`src/rtl/conv_out_packer_if.sv`:
```
// Signal bundle between the convolutional encoder, the output packer and its three byte FIFOs.
// master = encoder/FIFO side driving the packer, slave = the packer itself.
interface conv_out_packer_if;
  logic        blk_start;
  logic [7:0]  blk_meta;
  logic        enc_valid;
  logic [2:0]  dIn;
  logic [2:0]  fifo_full;
  logic [7:0]  out_d0;
  logic [7:0]  out_d1;
  logic [7:0]  out_d2;
  logic        wrreq_out;
  logic        blk_done;
  logic        busy;
  logic        len_err;
  logic        overflow;
  logic [12:0] bit_cnt;

  modport master (
    output blk_start, blk_meta, enc_valid, dIn, fifo_full,
    input  out_d0, out_d1, out_d2, wrreq_out, blk_done, busy, len_err, overflow, bit_cnt
  );

  modport slave (
    input  blk_start, blk_meta, enc_valid, dIn, fifo_full,
    output out_d0, out_d1, out_d2, wrreq_out, blk_done, busy, len_err, overflow, bit_cnt
  );
endinterface

```
`src/rtl/conv_out_packer.sv`:
```
// Packs the three coded streams of the tail-biting encoder MSB-first into bytes and
// writes them in lockstep to three FIFOs, tracking block length and error conditions.
module conv_out_packer #(
  parameter int LEN_SMALL = 1056,
  parameter int LEN_LARGE = 6144
) (
  input  logic               clk,
  input  logic               reset,
  conv_out_packer_if.slave   bus
);

  localparam logic [12:0] L_SMALL = 13'(LEN_SMALL);
  localparam logic [12:0] L_LARGE = 13'(LEN_LARGE);

  typedef enum logic [1:0] {IDLE, PACK, LAST} state_t;

  state_t      state, state_nx;
  logic [12:0] exp_len;
  logic [12:0] bit_cnt;
  logic [7:0]  sr0, sr1, sr2;
  logic [7:0]  out_d0, out_d1, out_d2;
  logic        wrreq_q, done_q, len_err_q, abort_q, overflow_q;

  logic load, abort, accept, err_set, last_bit;
  logic byte_done, do_write, drop;

  // Only bit 0 of the meta byte carries information.
  logic unused_meta;
  assign unused_meta = ^bus.blk_meta[7:1];

  always_ff @(posedge clk) begin
    if (reset) state <= IDLE;
    else       state <= state_nx;
  end

  always_comb begin
    state_nx = state;
    load     = 1'b0;
    abort    = 1'b0;
    accept   = 1'b0;
    err_set  = 1'b0;
    last_bit = 1'b0;
    case (state)
      IDLE: begin
        if (bus.blk_start) begin
          load     = 1'b1;
          state_nx = PACK;
        end else if (bus.enc_valid) begin
          err_set = 1'b1;
        end
      end
      PACK: begin
        // A restart wins over any bit or byte completion arriving in the same cycle.
        if (bus.blk_start) begin
          load  = 1'b1;
          abort = 1'b1;
        end else if (bus.enc_valid) begin
          accept = 1'b1;
          if (bit_cnt == exp_len - 13'd1) begin
            last_bit = 1'b1;
            state_nx = LAST;
          end
        end
      end
      LAST: begin
        state_nx = IDLE;
        if (bus.enc_valid) err_set = 1'b1;
      end
      default: state_nx = IDLE;
    endcase
  end

  assign byte_done = accept && (bit_cnt[2:0] == 3'd7);
  assign do_write  = byte_done && (bus.fifo_full == 3'b000);
  assign drop      = byte_done && (bus.fifo_full != 3'b000);

  // An abort raises abort_q for one cycle while the restart clears the sticky flag,
  // so len_err shows a single-cycle pulse.
  always_ff @(posedge clk) begin
    if (reset) begin
      exp_len    <= '0;
      bit_cnt    <= '0;
      sr0        <= '0;
      sr1        <= '0;
      sr2        <= '0;
      out_d0     <= '0;
      out_d1     <= '0;
      out_d2     <= '0;
      wrreq_q    <= 1'b0;
      done_q     <= 1'b0;
      len_err_q  <= 1'b0;
      abort_q    <= 1'b0;
      overflow_q <= 1'b0;
    end else begin
      wrreq_q <= do_write;
      done_q  <= last_bit;
      abort_q <= abort;
      if (load) begin
        exp_len   <= bus.blk_meta[0] ? L_LARGE : L_SMALL;
        bit_cnt   <= '0;
        sr0       <= '0;
        sr1       <= '0;
        sr2       <= '0;
        len_err_q <= 1'b0;
      end else begin
        if (err_set) len_err_q <= 1'b1;
        if (accept) begin
          sr0     <= {sr0[6:0], bus.dIn[0]};
          sr1     <= {sr1[6:0], bus.dIn[1]};
          sr2     <= {sr2[6:0], bus.dIn[2]};
          bit_cnt <= bit_cnt + 13'd1;
        end
      end
      if (do_write) begin
        out_d0 <= {sr0[6:0], bus.dIn[0]};
        out_d1 <= {sr1[6:0], bus.dIn[1]};
        out_d2 <= {sr2[6:0], bus.dIn[2]};
      end
      if (drop) overflow_q <= 1'b1;
    end
  end

  assign bus.out_d0    = out_d0;
  assign bus.out_d1    = out_d1;
  assign bus.out_d2    = out_d2;
  assign bus.wrreq_out = wrreq_q;
  assign bus.blk_done  = done_q;
  assign bus.busy      = (state != IDLE);
  assign bus.len_err   = len_err_q | abort_q;
  assign bus.overflow  = overflow_q;
  assign bus.bit_cnt   = bit_cnt;

endmodule

```
`src/flat_wrapper.sv`:
```
// flat-port wrapper written by rule: the top's interface ports become plain ports
module conv_out_packer_flat 
#(
  parameter int LEN_SMALL = 1056,
  parameter int LEN_LARGE = 6144
)
  (clk, reset, bus_blk_start, bus_blk_meta, bus_enc_valid, bus_dIn, bus_fifo_full, bus_out_d0, bus_out_d1, bus_out_d2, bus_wrreq_out, bus_blk_done, bus_busy, bus_len_err, bus_overflow, bus_bit_cnt);
  conv_out_packer_if bus_i ();
  input  logic clk;
  input  logic reset;
  input wire logic [$bits(bus_i.blk_start)-1:0] bus_blk_start;
  input wire logic [$bits(bus_i.blk_meta)-1:0] bus_blk_meta;
  input wire logic [$bits(bus_i.enc_valid)-1:0] bus_enc_valid;
  input wire logic [$bits(bus_i.dIn)-1:0] bus_dIn;
  input wire logic [$bits(bus_i.fifo_full)-1:0] bus_fifo_full;
  output wire logic [$bits(bus_i.out_d0)-1:0] bus_out_d0;
  output wire logic [$bits(bus_i.out_d1)-1:0] bus_out_d1;
  output wire logic [$bits(bus_i.out_d2)-1:0] bus_out_d2;
  output wire logic [$bits(bus_i.wrreq_out)-1:0] bus_wrreq_out;
  output wire logic [$bits(bus_i.blk_done)-1:0] bus_blk_done;
  output wire logic [$bits(bus_i.busy)-1:0] bus_busy;
  output wire logic [$bits(bus_i.len_err)-1:0] bus_len_err;
  output wire logic [$bits(bus_i.overflow)-1:0] bus_overflow;
  output wire logic [$bits(bus_i.bit_cnt)-1:0] bus_bit_cnt;
  assign bus_i.blk_start = bus_blk_start;
  assign bus_i.blk_meta = bus_blk_meta;
  assign bus_i.enc_valid = bus_enc_valid;
  assign bus_i.dIn = bus_dIn;
  assign bus_i.fifo_full = bus_fifo_full;
  assign bus_out_d0 = bus_i.out_d0;
  assign bus_out_d1 = bus_i.out_d1;
  assign bus_out_d2 = bus_i.out_d2;
  assign bus_wrreq_out = bus_i.wrreq_out;
  assign bus_blk_done = bus_i.blk_done;
  assign bus_busy = bus_i.busy;
  assign bus_len_err = bus_i.len_err;
  assign bus_overflow = bus_i.overflow;
  assign bus_bit_cnt = bus_i.bit_cnt;
  conv_out_packer #(.LEN_SMALL(LEN_SMALL), .LEN_LARGE(LEN_LARGE)) u_core (.clk(clk), .reset(reset), .bus(bus_i));
endmodule
```
`config.mk`:
```
export PLATFORM = ihp-sg13g2
export DESIGN_NAME = conv_out_packer_flat
export DESIGN_NICKNAME = d
export VERILOG_FILES = /design/src/rtl/conv_out_packer_if.sv /design/src/rtl/conv_out_packer.sv /design/src/flat_wrapper.sv
export SDC_FILE = /design/constraint.sdc
export NUM_CORES = 1
export LEC_CHECK = 0
export BUFFER_PORTS_ARGS = -buffer_cell sg13g2_buf_2
export CAP_MARGIN = 20
export CORE_MARGIN = 20
export CORE_UTILIZATION = 40
export CTS_CLUSTER_SIZE = 5
export DETAILED_ROUTE_END_ITERATION = 8
export GPL_TIMING_DRIVEN = 0
export PLACE_DENSITY_LB_ADDON = 0.3
export REMOVE_ABC_BUFFERS = 1
export SLEW_MARGIN = 10
export SYNTH_ARGS = -nofsm -noshare
export SYNTH_HDL_FRONTEND = slang
export SYNTH_SLANG_ARGS = --single-unit
export TNS_END_PERCENT = 50
```
`constraint.sdc`:
```
create_clock -name clk -period 1.2 [get_ports clk]
set_input_delay 0.12 -clock clk [delete_from_list [all_inputs] [get_ports clk]]
set_output_delay 0.12 -clock clk [all_outputs]
set_load 0.03 [all_outputs]
```
==> results.ini, run 1 <==
[drt]
first_pass_iters=4
drt-total-wl_um=10900
drtAntennaViolNets=0
wl_per_cell_um=21.5
drc_errors=0
via_per_inst=5.18
via_count=2624
drtIter0Drc=109

[global_route]
antenna_found_initial=0
grt_pass1_vias=2774
grt_pass1_wl_um=17300
track_usage_pct=5.93
grt-ovfl-total=0
grt_max_degree=17

[yosys]
synth.distinct_cells=30
yosys.area_share.simple_pct=23.3
ys_seq_area_share_pct=57.6
yosysWarningCount=1
syn_avg_cell_area_um2=17.5
synth_mux_area_share_pct=0.318
synth-seq-cells=67
synth_comb_area_leader=simple AND/OR/NAND/NOR gates
synth-main-ff-cell=dfrbpq_1
synth-xor-area-share_pct=1.27
syn_area_um2=5700
synth-compound-area-share_pct=13.1
synth_cells=326

[finish]
n_antenna_cell=0
fin_cells=507
nets=514
final_cell_area_um2=7550
drive_gt1_share_pct=26.6
area_growth_pct=32.4

[sta]
post-route-period-util_pct=94.3
drv_fanout=1
clock_skew_ps=4.49
slew-limit-headroom_pct=90.0
finalSetupTns_ps=0
max_slew.worst_pin.slew_ps=250
hold_viol=0
finalSetupViolCount=0
rsz0062_at_grt=yes
fin_crit_ps=1130
max_freq_mhz=884
drv_slew=0
hold_ws_ps=45.8

[worst_setup_path]
r2r_slack_ps=70
cp_slowest_cell=or4_1
critPathKind=flip-flop to flip-flop
critical_path_arrival_ps=1340
critPathTopFamily=simple AND/OR/NAND/NOR gates
crit_chain=nand3_1 > buf_2 > buf_8 > or4_1 > or3_1 > a21oi_1
critical_path.max_stage_delay_ps=260
cp_num_buf_inv=2
required_ps=1410
path_max_fanout=5
start_kind=flip-flop
end_kind=flip-flop

[pwr]
power_leakage_nw=407
ir_drop_mv=6.55
powerDensity_nw_per_um2=645
fin_total_pwr_mw=4.87

[clock_network]
htreeDepth=4
cts_buffers=17
clockBufferDepth=2
cts.sinks=67
cts_tree=built
root_buffer=buf_4
clk_pin_slew_worst_paths_ps=30
clk_latency_ps=330

[floorplan]
initial_utilization_pct=42.2
die-area_um2=25400
die_y_um=159
io_pins=60
coreArea_um2=13500
num_rows=30
die_x_um=159
tapCellCount=0

[place]
place_area_um2=6680
dp_hpwl_um=7940
port_buffers=52
place_inst=454
routabilityCongestion=0.530

[outcome]
violations=max-fanout violations
outcome=complete, but fails checks

[job]
drv_cap=0

[worst_hold_path]
hold_class=input port to flip-flop

-- synth_stat cells, types with 4 or more instances --
| cell type | number | area (µm²) |
|---|---|---|
| nand2_2 | 20 | 218 |
| and3_1 | 4 | 50.8 |
| nand4_1 | 4 | 43.5 |
| nor2_1 | 14 | 102 |
| inv_1 | 9 | 49.0 |
| a21oi_1 | 36 | 327 |
| nand3b_1 | 4 | 50.8 |
| dfrbpq_1 | 67 | 3280 |
| nand3_1 | 4 | 36.3 |
| nor3_1 | 5 | 45.4 |
| nand2_1 | 77 | 559 |
| o21ai_1 | 12 | 109 |
| buf_1 | 18 | 131 |
| a21oi_2 | 20 | 290 |
| or2_1 | 4 | 36.3 |
| xnor2_1 | 5 | 72.6 |
-- cell usage in the layout, fill, tap and decap left out, types with 4 or more instances in the layout --
cell / count
o21ai_1: 12
buf_1: 29
nor2_1: 14
inv_1: 22
a21oi_1: 36
tiehi: 67
nand2_2: 20
a21oi_2: 20
nor3_1: 4
nand2_1: 77
nand3_1: 4
dfrbpq_2: 4
dfrbpq_1: 63
and3_1: 4
buf_4: 7
or2_1: 4
buf_8: 20
dlygate4sd3_1: 8
nand4_1: 4
buf_2: 59
xnor2_1: 5
nand3b_1: 4
-- registers in the layout (all words and copies together), names as in the netlist --
signal and count:
u_core.bus.bit_cnt 13, u_core.bus.out_d0 8, u_core.bus.out_d1 8, u_core.bus.out_d2 8, u_core.sr0 7, u_core.sr1 7
u_core.sr2 7, u_core.exp_len 2, u_core.state 2, u_core.abort_q 1, u_core.bus.blk_done 1, u_core.bus.overflow 1
u_core.bus.wrreq_out 1, u_core.len_err_q 1
-- where the power goes --
group	switching, mW	internal [mW]
Sequential	0.00531	3.03
Combinational	0.0909	0.0486
Clock	0.652	1.04
-- metrics by stage --
step	util, %	worst slack [ps]
final	55.9	68.2
after global routing	55.9	-19.9
after CTS	54.6	0.748
after detailed placement	49.5	-312
after global placement	47.8	-1260
after floorplan	-	-616
-- final cells by class --
| class | instances | area, µm² |
|---|---|---|
| clock inverter | 13 | 70.8 |
| clock buffer | 17 | 392 |
| timing repair buffer | 106 | 1060 |
| inverter | 9 | 49.0 |
| sequential | 67 | 3290 |
| tie | 67 | 486 |
| multi-input combinational | 228 | 2200 |
| fill | 766 | 5950 |
-- worst min-delay path, stage by stage --
cell     delay, ps
buf_2           70
o21ai_1        110
a21oi_1         40
-- layer usage --
layer   up-vias  global-route usage, %  wire length (µm)  share of wire, %
Metal1     1420                      -                 -                 -
Metal2     1192                   15.4              6170                57
Metal3       12                   9.04              4670                43
Metal4        0                      0                50              0.46
Metal5        -                      0                 0                 0
-- repair_timing --
action                                  CTS  global route
resized for setup                        17            19
endpoints found under the setup margin   46            61
hold endpoints to repair                 10             0
pin swaps                                 3             7
setup buffers                             5            13
hold buffers                              8             0
-- kinds of logic after synthesis --
| logic type | Yosys count |
|---|---|
| AO/OA/AOI/OAI | 70 |
| other | 1 |
| buffers and inverters | 30 |
| AND/OR/NAND/NOR | 152 |
| flip-flops | 67 |
| XOR/XNOR | 5 |
| multiplexers | 1 |
-- path summary, 6_finish.rpt --
kind	start	cells after the start	endpoint
setup reg to reg	u_core.bus.bit_cnt[1]	6	u_core.bus.bit_cnt[9]
setup / recovery	u_core.bus.bit_cnt[1]	6	u_core.bus.bit_cnt[9]
hold reg to reg	u_core.bus.overflow	2	u_core.bus.overflow
hold / removal	bus_blk_start	3	u_core.state[0]
No activity file was read; power rests on OpenSTA's default activity.
==> inputs of run 2 (changes only) <==
--- a/config.mk
+++ b/config.mk
@@ -8,7 +8,7 @@
 export BUFFER_PORTS_ARGS = -buffer_cell sg13g2_buf_2
 export CAP_MARGIN = 20
 export CORE_MARGIN = 20
-export CORE_UTILIZATION = 40
+export CORE_UTILIZATION = 50
 export CTS_CLUSTER_SIZE = 5
 export DETAILED_ROUTE_END_ITERATION = 8
 export GPL_TIMING_DRIVEN = 0
==> results.ini, run 2 (synthesis results as in run 1) <==
[drt]
via_count=2571  ; -2.0%
drtIter0Drc=124  ; +14%
drt-total-wl_um=10500  ; -3.8%
first_pass_iters=4  ; unchanged
via_per_inst=5.17  ; about the same
wl_metal4_um=219  ; +340%
drtAntennaViolNets=0  ; unchanged
wl_metal3_um=4460  ; -4.5%
drt-metal2-wl_um=5800  ; -6.1%
wl_per_cell_um=21.1  ; -1.9%
drc_errors=0  ; unchanged

[sta]
slew-limit-headroom_pct=90.0  ; about the same
hold_viol=0  ; unchanged
drv_fanout=1  ; unchanged
max_slew.worst_pin.slew_ps=251  ; +1.38 ps
finalSetupViolCount=1  ; +1
setup_ws_ps=-4.65  ; -72.9 ps
post-route-period-util_pct=100  ; +6.1 points
max_freq_mhz=830  ; -6.0%
rsz0062_at_grt=yes
hold_ws_ps=25.0  ; -20.9 ps
fin_crit_ps=1200  ; +72.9 ps
drv_slew=0  ; unchanged
clock_skew_ps=3.14  ; -1.35 ps

[finish]
regMostFlops=u_core.bus.bit_cnt
final_util_pct=69.0  ; +13 points
fin_cells=497  ; -2.0%
n_antenna_cell=0  ; unchanged
largest_reg_flops=13  ; unchanged
mostFrequentLayoutCells=77 x nand2_1, 67 x tiehi, 66 x dfrbpq_1
drive_gt1_share_pct=27.8  ; +1.1 points
area_growth_pct=31.6
final_common_cell=nand2_1
nets=504  ; -1.9%
n_fill_cell=545  ; -29%
seqCellArea_um2=3280  ; -0.17%
multi_input_area_um2=2210  ; +0.33%

[clock_network]
cts_buffers=17  ; unchanged
clk_latency_ps=330  ; about the same
htreeDepth=4  ; unchanged
cts_tree=built
cts.sinks=67  ; unchanged
clk_pin_slew_worst_paths_ps=30  ; about the same
root_buffer=buf_4
clockBufferDepth=2  ; unchanged

[floorplan]
initial_utilization_pct=52.4  ; +10 points
die-area_um2=21500  ; -15%
die_y_um=147  ; -7.9%
tapCellCount=0  ; unchanged
coreArea_um2=10900  ; -19%
num_rows=27  ; -10%
io_pins=60  ; unchanged
die_x_um=147  ; -7.9%

[global_route]
grt_pass1_wl_um=16400  ; -4.8%
antenna_found_initial=0  ; unchanged
grt_max_degree=17  ; unchanged
track_usage_pct=6.86  ; +0.93 points
grt_pass1_vias=2681  ; -3.4%
grt-ovfl-total=0  ; unchanged

[pwr]
power_leakage_nw=247  ; -39%
ir_drop_mv=7.41  ; +13%
fin_total_pwr_mw=4.87  ; +0.11%
powerDensity_nw_per_um2=649  ; +0.69%

[worst_setup_path]
critical_path_arrival_ps=1410  ; +70 ps
critPathKind=flip-flop to flip-flop
start_kind=flip-flop
crit_start=u_core.state[0]
r2r_start=u_core.state[0]
required_ps=1410  ; about the same
end_kind=flip-flop
path_max_fanout=6  ; +1

[place]
routabilityCongestion=0.532  ; +0.34%
dp_hpwl_um=7640  ; -3.8%
port_buffers=52  ; unchanged
place_inst=455  ; +0.22%

[outcome]
violations=max-fanout violations, negative setup slack
outcome=complete, but fails checks

[worst_hold_path]
hold_class=input port to flip-flop
min_from=bus_blk_start

[job]
drv_cap=0  ; unchanged

[run 2: area by class of cell]
type	instances	area share [%]
timing repair buffer	96	13.5
clock buffer	17	5.22
multi-input combinational	228	29.4
tie	67	6.48
inverter	9	0.653
sequential	67	43.8
clock inverter	13	0.943
[run 2: worst max-delay path, cell delays in order, from the launching register on]
cell      delay, ps
dfrbpq_2        190
nand3b_1        170
buf_4           150
buf_8            80
or4_1           250
or3_1           170
a21oi_1          70
[run 2: stage by stage]
stage	worst slack [ps]	area (µm²)	setup TNS (ps)
floorplan	-616	5990	-18250
global placement	-1190	6460	-47900
detailed placement	-467	6690	-17280
CTS	-9.56	7420	-20.6
global route	-50.3	7500	-227
finish	-4.65	7500	-4.65
[run 2: routing by layer]
layer	vias up	part of all wire, %	GRT usage, %
Metal3	39	43	10.8
Metal5	-	0	0
Metal1	1402	-	-
Metal2	1130	55	17.5
Metal4	0	2.1	0
[run 2: repair_timing]
action | CTS | global route
endpoints found under the hold margin | 9 | 0
pin swaps | 3 | 9
setup buffers | 6 | 4
resized for setup | 29 | 15
hold buffers | 6 | 0
setup endpoints to repair | 54 | 60
[run 2: final timing paths]
path,to,slack (ps),cells after the start
min,u_core.state[0],20,3
max,u_core.bus.bit_cnt[9],-5,6
max reg2reg,u_core.bus.bit_cnt[9],-5,6
min reg2reg,u_core.len_err_q,290,2
[run 2: power by group]
part           total, mW  internal, mW  switching [mW]
registers           3.04          3.03         0.00606
clock network       1.69          1.04           0.656
logic              0.141        0.0512          0.0896
==> inputs of run 3 (changes only) <==
--- a/config.mk
+++ b/config.mk
@@ -5,13 +5,14 @@
 export SDC_FILE = /design/constraint.sdc
 export NUM_CORES = 1
 export LEC_CHECK = 0
-export BUFFER_PORTS_ARGS = -buffer_cell sg13g2_buf_2
+export ABC_AREA = 1
 export CAP_MARGIN = 20
 export CORE_MARGIN = 20
 export CORE_UTILIZATION = 50
 export CTS_CLUSTER_SIZE = 5
 export DETAILED_ROUTE_END_ITERATION = 8
-export GPL_TIMING_DRIVEN = 0
+export DONT_BUFFER_PORTS = 1
+export GPL_TIMING_DRIVEN = 1
 export PLACE_DENSITY_LB_ADDON = 0.3
 export REMOVE_ABC_BUFFERS = 1
 export SLEW_MARGIN = 10
==> results.ini, run 3 <==
[finish]
n_antenna_cell=0  ; unchanged
seqCellArea_um2=3280  ; about the same
area_growth_pct=25.6
mostFrequentLayoutCells=67 x dfrbpq_1, 67 x tiehi, 65 x inv_1
largest_reg_flops=13  ; unchanged
regMostFlops=u_core.bus.bit_cnt
n_fill_cell=494  ; -9.4%
final_util_pct=65.7  ; -3.3 points
nets=455  ; -9.7%
drive_gt1_share_pct=8.04  ; -20 points
multi_input_area_um2=1550  ; -30%

[outcome]
outcome=complete, but fails checks
violations=max-fanout violations

[floorplan]
coreArea_um2=10000  ; -8.0%
num_rows=26  ; -3.7%
tapCellCount=0  ; unchanged
initial_utilization_pct=52.3  ; -0.079 points
die_y_um=142  ; -3.0%
die_x_um=142  ; -3.0%
io_pins=60  ; unchanged
die-area_um2=20300  ; -6.0%

[place]
dp_hpwl_um=6790  ; -11%
routabilityCongestion=0.502  ; -5.6%
port_buffers=0  ; -100%

[yosys]
synth.distinct_cells=19  ; -37%
synthTopCellsByCount=67 x dfrbpq_1, 54 x inv_1, 52 x o21ai_1, 50 x a21oi_1, 21 x nor2_1
synth_top_area_cell=dfrbpq_1
synth_cells=312  ; -4.3%
syn_area_um2=5230  ; -8.2%
synth-xor-area-share_pct=0  ; -1.3 points
ys_seq_area_share_pct=62.7  ; +5.1 points
synth-main-ff-cell=dfrbpq_1
synth_comb_area_leader=compound AO/OA/AOI/OAI gates
syn_avg_cell_area_um2=16.8  ; -4.1%
yosysWarningCount=1  ; unchanged
yosys.area_share.simple_pct=11.7  ; -12 points
synthTopCellsByArea=dfrbpq_1 63%, o21ai_1 9.0%, a21oi_1 8.7%, inv_1 5.6%, nor3_1 3.1%
yosys.area.top_type_share_pct=62.7  ; +5.1 points
synth_mux_area_share_pct=0  ; -0.32 points
synth.most_common_cell=dfrbpq_1
synth-seq-cells=67  ; unchanged
synth-compound-area-share_pct=17.7  ; +4.5 points

[sta]
clock_skew_ps=2.65  ; -0.495 ps
max_freq_mhz=886  ; +6.7%
slew-limit-headroom_pct=91.6  ; +1.6 points
fin_crit_ps=1130  ; -75.7 ps
drv_slew=0  ; unchanged
rsz0062_at_grt=no
drv_fanout=1  ; unchanged
post-route-period-util_pct=94.1  ; -6.3 points
max_slew.worst_pin.slew_ps=210  ; -41.2 ps
finalSetupViolCount=0  ; -1
hold_viol=0  ; unchanged

[global_route]
grt_pass1_wl_um=13900  ; -15%
grt_pass1_vias=2261  ; -16%
antenna_found_initial=0  ; unchanged
track_usage_pct=6.38  ; -0.48 points
grt_max_degree=17  ; unchanged
grt-ovfl-total=0  ; unchanged

[drt]
drc_errors=0  ; unchanged
wl_per_cell_um=19.4  ; -7.8%
drtIter0Drc=94  ; -24%
via_count=2281  ; -11%
drtAntennaViolNets=0  ; unchanged
first_pass_iters=4  ; unchanged
drt-total-wl_um=8710  ; -17%
via_per_inst=5.09  ; -1.6%

[worst_setup_path]
critPathKind=input port to flip-flop
end_kind=flip-flop
critical_path_arrival_ps=1340  ; -70 ps
path_max_fanout=5  ; -1
start_kind=input port
required_ps=1410  ; about the same

[pwr]
swShare_pct=14.9  ; -0.56 points
fin_total_pwr_mw=4.85  ; -0.53%
comb_power_share_pct=2.8  ; about the same
p_seq_share_pct=63.1  ; +0.7 points
p_sw_mw=0.720  ; -4.2%
p_int_mw=4.12  ; +0.14%
power_leakage_nw=243  ; -1.6%
p_clk_share_pct=34.2  ; -0.5 points
powerDensity_nw_per_um2=737  ; +14%
ir_drop_mv=9.29  ; +25%

[clock_network]
cts_tree=built
clockBufferDepth=2  ; unchanged
clk_pin_slew_worst_paths_ps=30  ; about the same
cts.sinks=67  ; unchanged
cts_buffers=17  ; unchanged
root_buffer=buf_4
htreeDepth=4  ; unchanged
clk_latency_ps=330  ; about the same

[worst_hold_path]
hold_class=input port to flip-flop

[job]
drv_cap=0  ; unchanged

[run 3: changes by cell type in the layout (fill, tap and decap cells not counted), moves of 5 or more]
cell,delta
xnor2_1,-5
buf_4,-7
inv_1,+43
buf_8,-5
nand2_2,-18
a21oi_1,+14
nand2_1,-62
a21oi_2,-20
buf_2,-51
buf_1,+21
o21ai_1,+40
nor2_1,+7
nor3_1,+15
[run 3: cell type report]
class,instances,area share (%)
timing repair buffer,55,7.59
tie,67,7.40
clock inverter,13,1.08
inverter,54,4.53
sequential,67,49.9
multi-input combinational,175,23.5
clock buffer,17,5.96
[run 3: cell families after synthesis]
group / count (synthesis)
AO/OA/AOI/OAI: 102
buffers and inverters: 69
flip-flops: 67
other: 1
AND/OR/NAND/NOR: 73
[run 3: routing by layer]
metal / global-route usage, % / routed length (µm) / share of wire, % / vias to the layer above
Metal1: - / - / - / 1268
Metal2: 17.6 / 5130 / 59 / 977
Metal3: 9.04 / 3410 / 39 / 36
Metal4: 0 / 175 / 2.0 / 0
Metal5: 0 / 0 / 0 / -
[run 3: power groups by stage]
stage                     clock [mW]  combinational (mW)  sequential, mW
after detailed placement           0               0.112            3.09
after global placement             0               0.110            3.09
final                           1.66               0.134            3.06
after floorplan                    0              0.0811            3.08
after CTS                       1.69               0.130            3.05
after global routing            1.79               0.154            3.05
[run 3: path summary, 6_finish.rpt]
| path | start | end | slack, ps | cells after the start |
|---|---|---|---|---|
| min reg2reg | u_core.len_err_q | u_core.len_err_q | 300 | 2 |
| max | bus_blk_start | u_core.bus.bit_cnt[12] | 70 | 10 |
| min | reset | u_core.bus.bit_cnt[2] | 20 | 3 |
| max reg2reg | u_core.state[1] | u_core.bus.bit_cnt[12] | 90 | 9 |
[run 3: stage by stage]
stage,area [µm²],setup slack [ps],hold slack (ps),setup TNS (ps),std cells
global route,6570,3.95,18.6,0,448
global placement,5960,81.4,176,0,409
floorplan,5600,-1070,173,-30450,363
finish,6570,71.0,19.7,0,448
detailed placement,5960,31.8,178,0,409
CTS,6540,15.4,18.6,0,446
[run 3: timing repair]
item                                    in CTS  in global routing
endpoints found under the hold margin       15                  0
hold buffers                                 7                  0
gates resized for setup                      0                 11
setup buffers                                0                  2
endpoints found under the setup margin       0                 28
[run 3: worst max-delay path, stage by stage]
cell and delay [ps]:
dlygate4sd3_1 400, inv_2 60, nand2_2 60, nor2_2 100
nand4_1 110, buf_2 130, nor3_2 150, nand2_1 90
nand2_1 40, nor2b_1 90
